## src/rtl/font_pkg.sv

```systemverilog
// Shared constants and types for the font loading path: staging-buffer
// geometry, character-generator SPRAM geometry and the loader state encoding.
package font_pkg;

  localparam int         FONT_WORDS     = 256;
  localparam int         FONT_AW        = 8;
  localparam int         SPRAM_AW       = 14;
  localparam logic [3:0] SPRAM_MASK_ALL = 4'b1111;

  typedef enum logic [1:0] {
    IDLE,
    XFER,
    DONE
  } state_t;

endpackage

```

## src/rtl/font_loader_if.sv

```systemverilog
// Bus bundle between the font loader, the staging buffer read port and the
// shared character-generator SPRAM. The master side is the loader.
interface font_loader_if #(
  parameter int AW = font_pkg::SPRAM_AW
);

  logic          fb_rd;
  logic [7:0]    fb_rd_addr;
  logic [15:0]   fb_rd_data;
  logic          spram_req;
  logic          spram_gnt;
  logic          spram_we;
  logic [AW-1:0] spram_addr;
  logic [15:0]   spram_wdata;
  logic [3:0]    spram_maskwe;

  modport master (
    output fb_rd,
    output fb_rd_addr,
    input  fb_rd_data,
    output spram_req,
    input  spram_gnt,
    output spram_we,
    output spram_addr,
    output spram_wdata,
    output spram_maskwe
  );

  modport slave (
    input  fb_rd,
    input  fb_rd_addr,
    output fb_rd_data,
    input  spram_req,
    output spram_gnt,
    input  spram_we,
    input  spram_addr,
    input  spram_wdata,
    input  spram_maskwe
  );

endinterface

```

## src/rtl/font_loader.sv

```systemverilog
// Copies COUNT words from the font staging buffer into character-generator
// SPRAM starting at a caller-supplied base address. SPRAM is shared with the
// character generator, so every read and write is gated by the grant; while
// the grant is low nothing advances and the buffer holds its last read data,
// which keeps the one-word read-to-write pipeline intact across stalls.
module font_loader
  import font_pkg::*;
#(
  parameter int COUNT    = FONT_WORDS,
  parameter int SPRAM_AW = font_pkg::SPRAM_AW
) (
  input  logic                clk,
  input  logic                rst_n,
  input  logic                start,
  input  logic [SPRAM_AW-1:0] base,
  output logic                busy,
  output logic                done,
  font_loader_if.master       bus
);

  localparam logic [8:0] COUNT_W = 9'(COUNT);

  state_t              state;
  state_t              state_nx;
  logic [SPRAM_AW-1:0] base_q;
  logic [8:0]          rd_idx;
  logic [8:0]          wr_idx;
  logic                pend;
  logic                rd_fire;
  logic                wr_fire;
  logic                req;

  // Next-state and strobe decode; reads and writes only fire while granted,
  // and the final write moves straight to the one-cycle DONE state.
  always_comb begin
    state_nx = state;
    busy     = 1'b0;
    done     = 1'b0;
    req      = 1'b0;
    rd_fire  = 1'b0;
    wr_fire  = 1'b0;
    case (state)
      IDLE: begin
        if (start) state_nx = XFER;
      end
      XFER: begin
        busy    = 1'b1;
        req     = 1'b1;
        rd_fire = bus.spram_gnt && (rd_idx < COUNT_W);
        wr_fire = bus.spram_gnt && pend;
        if (wr_fire && (wr_idx == COUNT_W - 9'd1)) state_nx = DONE;
      end
      DONE: begin
        busy     = 1'b1;
        done     = 1'b1;
        state_nx = IDLE;
      end
      default: state_nx = IDLE;
    endcase
  end

  assign bus.spram_req    = req;
  assign bus.fb_rd        = rd_fire;
  assign bus.fb_rd_addr   = rd_idx[7:0];
  assign bus.spram_we     = wr_fire;
  assign bus.spram_addr   = base_q + SPRAM_AW'(wr_idx);
  assign bus.spram_wdata  = bus.fb_rd_data;
  assign bus.spram_maskwe = SPRAM_MASK_ALL;

  // State register plus read/write counters; pend marks that the buffer
  // output holds a word not yet written, and it freezes while ungranted.
  always_ff @(posedge clk) begin
    if (!rst_n) begin
      state  <= IDLE;
      base_q <= '0;
      rd_idx <= '0;
      wr_idx <= '0;
      pend   <= 1'b0;
    end else begin
      state <= state_nx;
      if (state == IDLE && start) begin
        base_q <= base;
        rd_idx <= '0;
        wr_idx <= '0;
        pend   <= 1'b0;
      end
      if (rd_fire) rd_idx <= rd_idx + 9'd1;
      if (wr_fire) wr_idx <= wr_idx + 9'd1;
      if (state == XFER && bus.spram_gnt) pend <= rd_fire;
    end
  end

endmodule

```

## src/flat_wrapper.sv

```systemverilog
// flat-port wrapper written by rule: the top's interface ports become plain ports
module font_loader_flat import font_pkg::*;
#(
  parameter int COUNT    = FONT_WORDS,
  parameter int SPRAM_AW = font_pkg::SPRAM_AW
)
  (clk, rst_n, start, base, busy, done, bus_fb_rd, bus_fb_rd_addr, bus_fb_rd_data, bus_spram_req, bus_spram_gnt, bus_spram_we, bus_spram_addr, bus_spram_wdata, bus_spram_maskwe);
  font_loader_if #(.AW(14)) bus_i ();
  input  logic clk;
  input  logic rst_n;
  input  logic start;
  input  logic [SPRAM_AW-1:0] base;
  output logic busy;
  output logic done;
  output wire logic [$bits(bus_i.fb_rd)-1:0] bus_fb_rd;
  output wire logic [$bits(bus_i.fb_rd_addr)-1:0] bus_fb_rd_addr;
  input wire logic [$bits(bus_i.fb_rd_data)-1:0] bus_fb_rd_data;
  output wire logic [$bits(bus_i.spram_req)-1:0] bus_spram_req;
  input wire logic [$bits(bus_i.spram_gnt)-1:0] bus_spram_gnt;
  output wire logic [$bits(bus_i.spram_we)-1:0] bus_spram_we;
  output wire logic [$bits(bus_i.spram_addr)-1:0] bus_spram_addr;
  output wire logic [$bits(bus_i.spram_wdata)-1:0] bus_spram_wdata;
  output wire logic [$bits(bus_i.spram_maskwe)-1:0] bus_spram_maskwe;
  assign bus_fb_rd = bus_i.fb_rd;
  assign bus_fb_rd_addr = bus_i.fb_rd_addr;
  assign bus_i.fb_rd_data = bus_fb_rd_data;
  assign bus_spram_req = bus_i.spram_req;
  assign bus_i.spram_gnt = bus_spram_gnt;
  assign bus_spram_we = bus_i.spram_we;
  assign bus_spram_addr = bus_i.spram_addr;
  assign bus_spram_wdata = bus_i.spram_wdata;
  assign bus_spram_maskwe = bus_i.spram_maskwe;
  font_loader #(.COUNT(COUNT), .SPRAM_AW(SPRAM_AW)) u_core (.clk(clk), .rst_n(rst_n), .start(start), .base(base), .busy(busy), .done(done), .bus(bus_i));
endmodule
```

## config.mk

```make
export PLATFORM = ihp-sg13g2
export DESIGN_NAME = font_loader_flat
export DESIGN_NICKNAME = d
export VERILOG_FILES = /design/src/rtl/font_pkg.sv /design/src/rtl/font_loader_if.sv /design/src/rtl/font_loader.sv /design/src/flat_wrapper.sv
export SDC_FILE = /design/constraint.sdc
export NUM_CORES = 1
export LEC_CHECK = 0
export BUFFER_PORTS_ARGS = -buffer_cell sg13g2_buf_2
export CORE_ASPECT_RATIO = 1.25
export CORE_MARGIN = 17
export CORE_UTILIZATION = 53
export DETAILED_ROUTE_END_ITERATION = 10
export HOLD_SLACK_MARGIN = 0.1
export PLACE_DENSITY = 0.82
export SETUP_SLACK_MARGIN = 0.4
export SLEW_MARGIN = 10
export SYNTH_ARGS = -nofsm -noshare
export SYNTH_HDL_FRONTEND = slang
export SYNTH_SLANG_ARGS = --single-unit
```

## constraint.sdc

```tcl
create_clock -name clk -period 1.45 [get_ports clk]
set_input_delay 0.145 -clock clk [delete_from_list [all_inputs] [get_ports clk]]
set_output_delay 0.145 -clock clk [all_outputs]
set_load 0.01 [all_outputs]
```

* Word-level counts from Yosys, hierarchy flattened *
Index checks and enable logic that the tools add are counted.
W data, S select, Z words.

cells by class
  add/sub/neg operators = 3
  magnitude comparators = 1
  eq/ne operators = 5
  multiplexer cells = 13
  reduce and logical (&&, ||, !) cells = 11

operators by type and width
  operator               count
  $mux W9                3
  $add A9 B1 Y9 const B  2
  $add A14 B9 Y14        1
  $eq A9 B8 Y1 const B   1
  $lt A9 B9 Y1 const B   1
  $mux W1                7
  $reduce_bool A2 Y1     3
  $logic_and A1 B1 Y1    5
  $mux W2                2
  $pmux W2 S2            1
  $eq A2 B1 Y1 const B   1
  $eq A2 B2 Y1 const B   1
  $logic_not A2 Y1       1
  $ne A2 B1 Y1 const B   1
  $ne A2 B2 Y1 const B   1
  $reduce_and A2 Y1      1
  $reduce_or A2 Y1       1

word-level totals
  register bits after elaboration = 35
  input port bits = 34
  output and inout port bits = 47

* Longest topological paths before layout *
  depth after elaboration = 4
  depth in mapped cells = 8
  mapped depth without buffers = 7

* Worst setup path after synthesis *
Ideal clock, no wire load.

  kind = register to output
  from = register u_core.wr_idx[0]
  to = output bus_spram_addr[12]
  arrival time = 1,204 ps
  required time = 1,305 ps
  path slack = 101 ps
  stages on the path, launching flop included = 8
  path buffers = 1
  path through = dfrbpq_1 > buf_8 > a22oi_1 > o21ai_1 > a21o_1 > a22oi_1 > nor4_1 > xor2_1

on the way
  longest elaborated chain between the ends = 1

RTL lines
  element                 line                text
  from (decl)             font_loader.sv:27   logic [8:0] wr_idx;
  from (signal assigned)  font_loader.sv:88   if (wr_fire) wr_idx <= wr_idx + 9'd1;
  $add A14 B9 Y14         font_loader.sv:66   assign bus.spram_addr = base_q + SPRAM_AW'(wr_idx);
  to (decl)               flat_wrapper.sv:21  output wire logic [$bits(bus_i.spram_addr)-1:0] bus_spram_addr;

No other way between the ends.

* Final worst setup path *
  from = register u_core.wr_idx[1]
  to = output bus_spram_addr[8]

Same word-level chain as after synthesis.

==> results_dict.tcl <==
set metrics [dict create \
    clk_latency_ns 0.23 \
    vdd_ir_drop_max_uv 5962 \
    mostFrequentLayoutCells "55 x buf_2, 45 x nand2_1, 39 x tiehi" \
    finalSetupTns_ns -1.593 \
    power_mw 2.081 \
    finalCriticalPeriod_ns 1.667 \
    violations "negative setup slack" \
    wl_um 9785 \
    hpwlAfterDp_um 6136 \
    status "complete, but fails checks" \
    cp_data_arrival_time_ns 1.52 \
    rows 25 \
    whs_ns 0.1112 \
    slew_headroom 0.8999 \
    gp_congestion 0.5072 \
    track_usage 0.08349 \
    reg2reg_depth 7 \
    setup.worst_path.start_class "register" \
    via_count 2523 \
    cap_viol_max_count 0 \
    muxShareOfSynthArea 0 \
    taps 0 \
    fmax_mhz 599.8 \
    drv_fanout 0 \
    crit_type "register to primary output" \
    multiInputGateArea_um2 2302 \
    synth_xor_area_frac 0.08273 \
    io_buffers 44 \
    placed_cells 374 \
    die_x_um 113.7 \
    p_leak_nw 150.2 \
    synth_area_um2 4211 \
    period_share 1.150 \
    clk_pin_slew_ns 0.04 \
    ys.flop_type "dfrbpq_1" \
    synth.area.top_cells "dfrbpq_1 41%, a21oi_1 8.8%, nand2_1 8.1%" \
    initial_core_util 0.5627 \
    drtPass1Iterations 4 \
    synth.largest_area_cell "dfrbpq_1" \
    yosysWarnings 1 \
    hold_violations 0 \
    cts_max_path_buffers 2 \
    end_kind "primary output" \
    syn_area_per_cell_um2 13.54 \
    worst_slew_pin_slew_ns 0.2510 \
    cp_max_fo 4 \
    drt_iter0_drc 172 \
    layout_commonest_cell "buf_2" \
    synth_simple_gate_area_frac 0.2598 \
    required_ns 1.31 \
    slew_violations 0 \
    htree_levels 3 \
    grt_pass1_vias 2338 \
    regArea_um2 1733 \
    antennaDiodeCount 0 \
    grt_overflow_total 0 \
    setup_ws_ns -0.2171 \
    setup_viol 10 \
    pre_cts_ws_ns 0.002752 \
    fin_skew_ns 0.004635 \
    synthCells 311 \
    drcViolationCount 0 \
    viasPerCell 5.813 \
    ys_seq_area_frac 0.4072 \
    drive_gt1_frac 0.2857 \
    power_density_nw_per_um2 360.4 \
    antenna_found_initial 0 \
    cts.sinks 35 \
    synth.distinct_cells 25 \
    synth_compound_area_frac 0.1594 \
    cts_tree "built" \
    grt_pass1_wl_um 14150 \
    die_h_um 133.7 \
    placed_cell_area_um2 4741 \
    num-fill-cells 320 \
    core_um2 7484 \
    hold_depth 3 \
    synth_comb_area_leader "simple AND/OR/NAND/NOR gates" \
    area_delta_synth_final_pct 37.14 \
    fp.dieArea_um2 15200 \
    final_core_util 0.7716 \
    cts-root-buf "buf_4" \
    finalInstanceArea_um2 5775 \
    io_pins 81 \
    cts_inserted_buffers 9 \
    min_path_type "primary input to register" \
    instances_no_fill 434 \
    post_drt_wl_per_cell_um 22.55 \
    rsz0062_at_grt "true" \
    antenna_left 0 \
    ys_ff_latch 35 \
    final_nets 465 \
    synth_top_area_frac 0.4072 \
    grt_max_degree 9 \
]
## metal layers
metal   vias to the layer above  GRT usage  share of wire  routed length (um)
Metal1                     1253          -              -                   -
Metal2                     1149     0.2369           0.59                5794
Metal3                      119     0.1079           0.35                3421
Metal4                        2   0.003682          0.058                 565
Metal5                        -          0        0.00031                   3
## cell type report
cell class | count | share of cell area
inverters | 10 | 0.01068
multi-input cells | 223 | 0.3987
flip-flops and latches | 35 | 0.3000
clock inverters | 5 | 0.004713
clock buffers | 9 | 0.02262
repair buffers | 113 | 0.2143
tie cells | 39 | 0.04901
## power by group
part	total (mW)	internal, mW	switching [mW]
registers	1.36	1.34	0.0178
logic	0.241	0.116	0.125
clock network	0.481	0.238	0.244
## cell families after synthesis
family,count (synthesis)
other,1
and+or+nand+nor,129
AOI/OAI and AO/OA,70
DFF,35
xor gates and xnor gates,24
buffers and inverters,52
## synth_stat cells, drive strengths merged (6+ instances only)
master	n
xnor2	14
nand3	11
and2	8
nand2	47
buf	42
inv	10
nor3	6
nor4	7
o21ai	18
dfrbpq	35
nor2	28
a21oi	41
xor2	10
## state kept, by name, summed over array words and instances (netlist names)
register and cells:
u_core.wr_idx 9, u_core.base_q 14, u_core.rd_idx 9, u_core.state 2, u_core.pend 1
## worst paths after layout
kind | start | endpoint | slack, ns
worst min register to register | u_core.rd_idx[3]$_SDFFE_PN0P_ | u_core.rd_idx[3]$_SDFFE_PN0P_ | 0.31
worst min-delay path | base[5] | u_core.base_q[5]$_SDFFE_PN0P_ | 0.11
worst max-delay path | u_core.wr_idx[1]$_SDFFE_PN0P_ | bus_spram_addr[8] | -0.22
worst max register to register | u_core.wr_idx[0]$_SDFFE_PN0P_ | u_core.state[0]$_SDFFE_PN0P_ | 0.21
## worst max-delay path, stage by stage (launching register included)
cell and delay, ns:
dfrbpq_2 0.21, a22oi_1 0.07, o21ai_1 0.19, buf_1 0.12
buf_2 0.08, buf_8 0.08, a21oi_2 0.10, a221oi_1 0.15
o21ai_1 0.09, xnor2_1 0.11, buf_2 0.09
## repair_timing
item	4_1_cts	5_1_grt
endpoints found under the setup margin	36	38
setup buffers	21	13
gates resized for setup	37	44
pin swaps	23	28
hold endpoints to repair	11	1
hold buffers	11	1
Power figures use the tool's default switching activity.
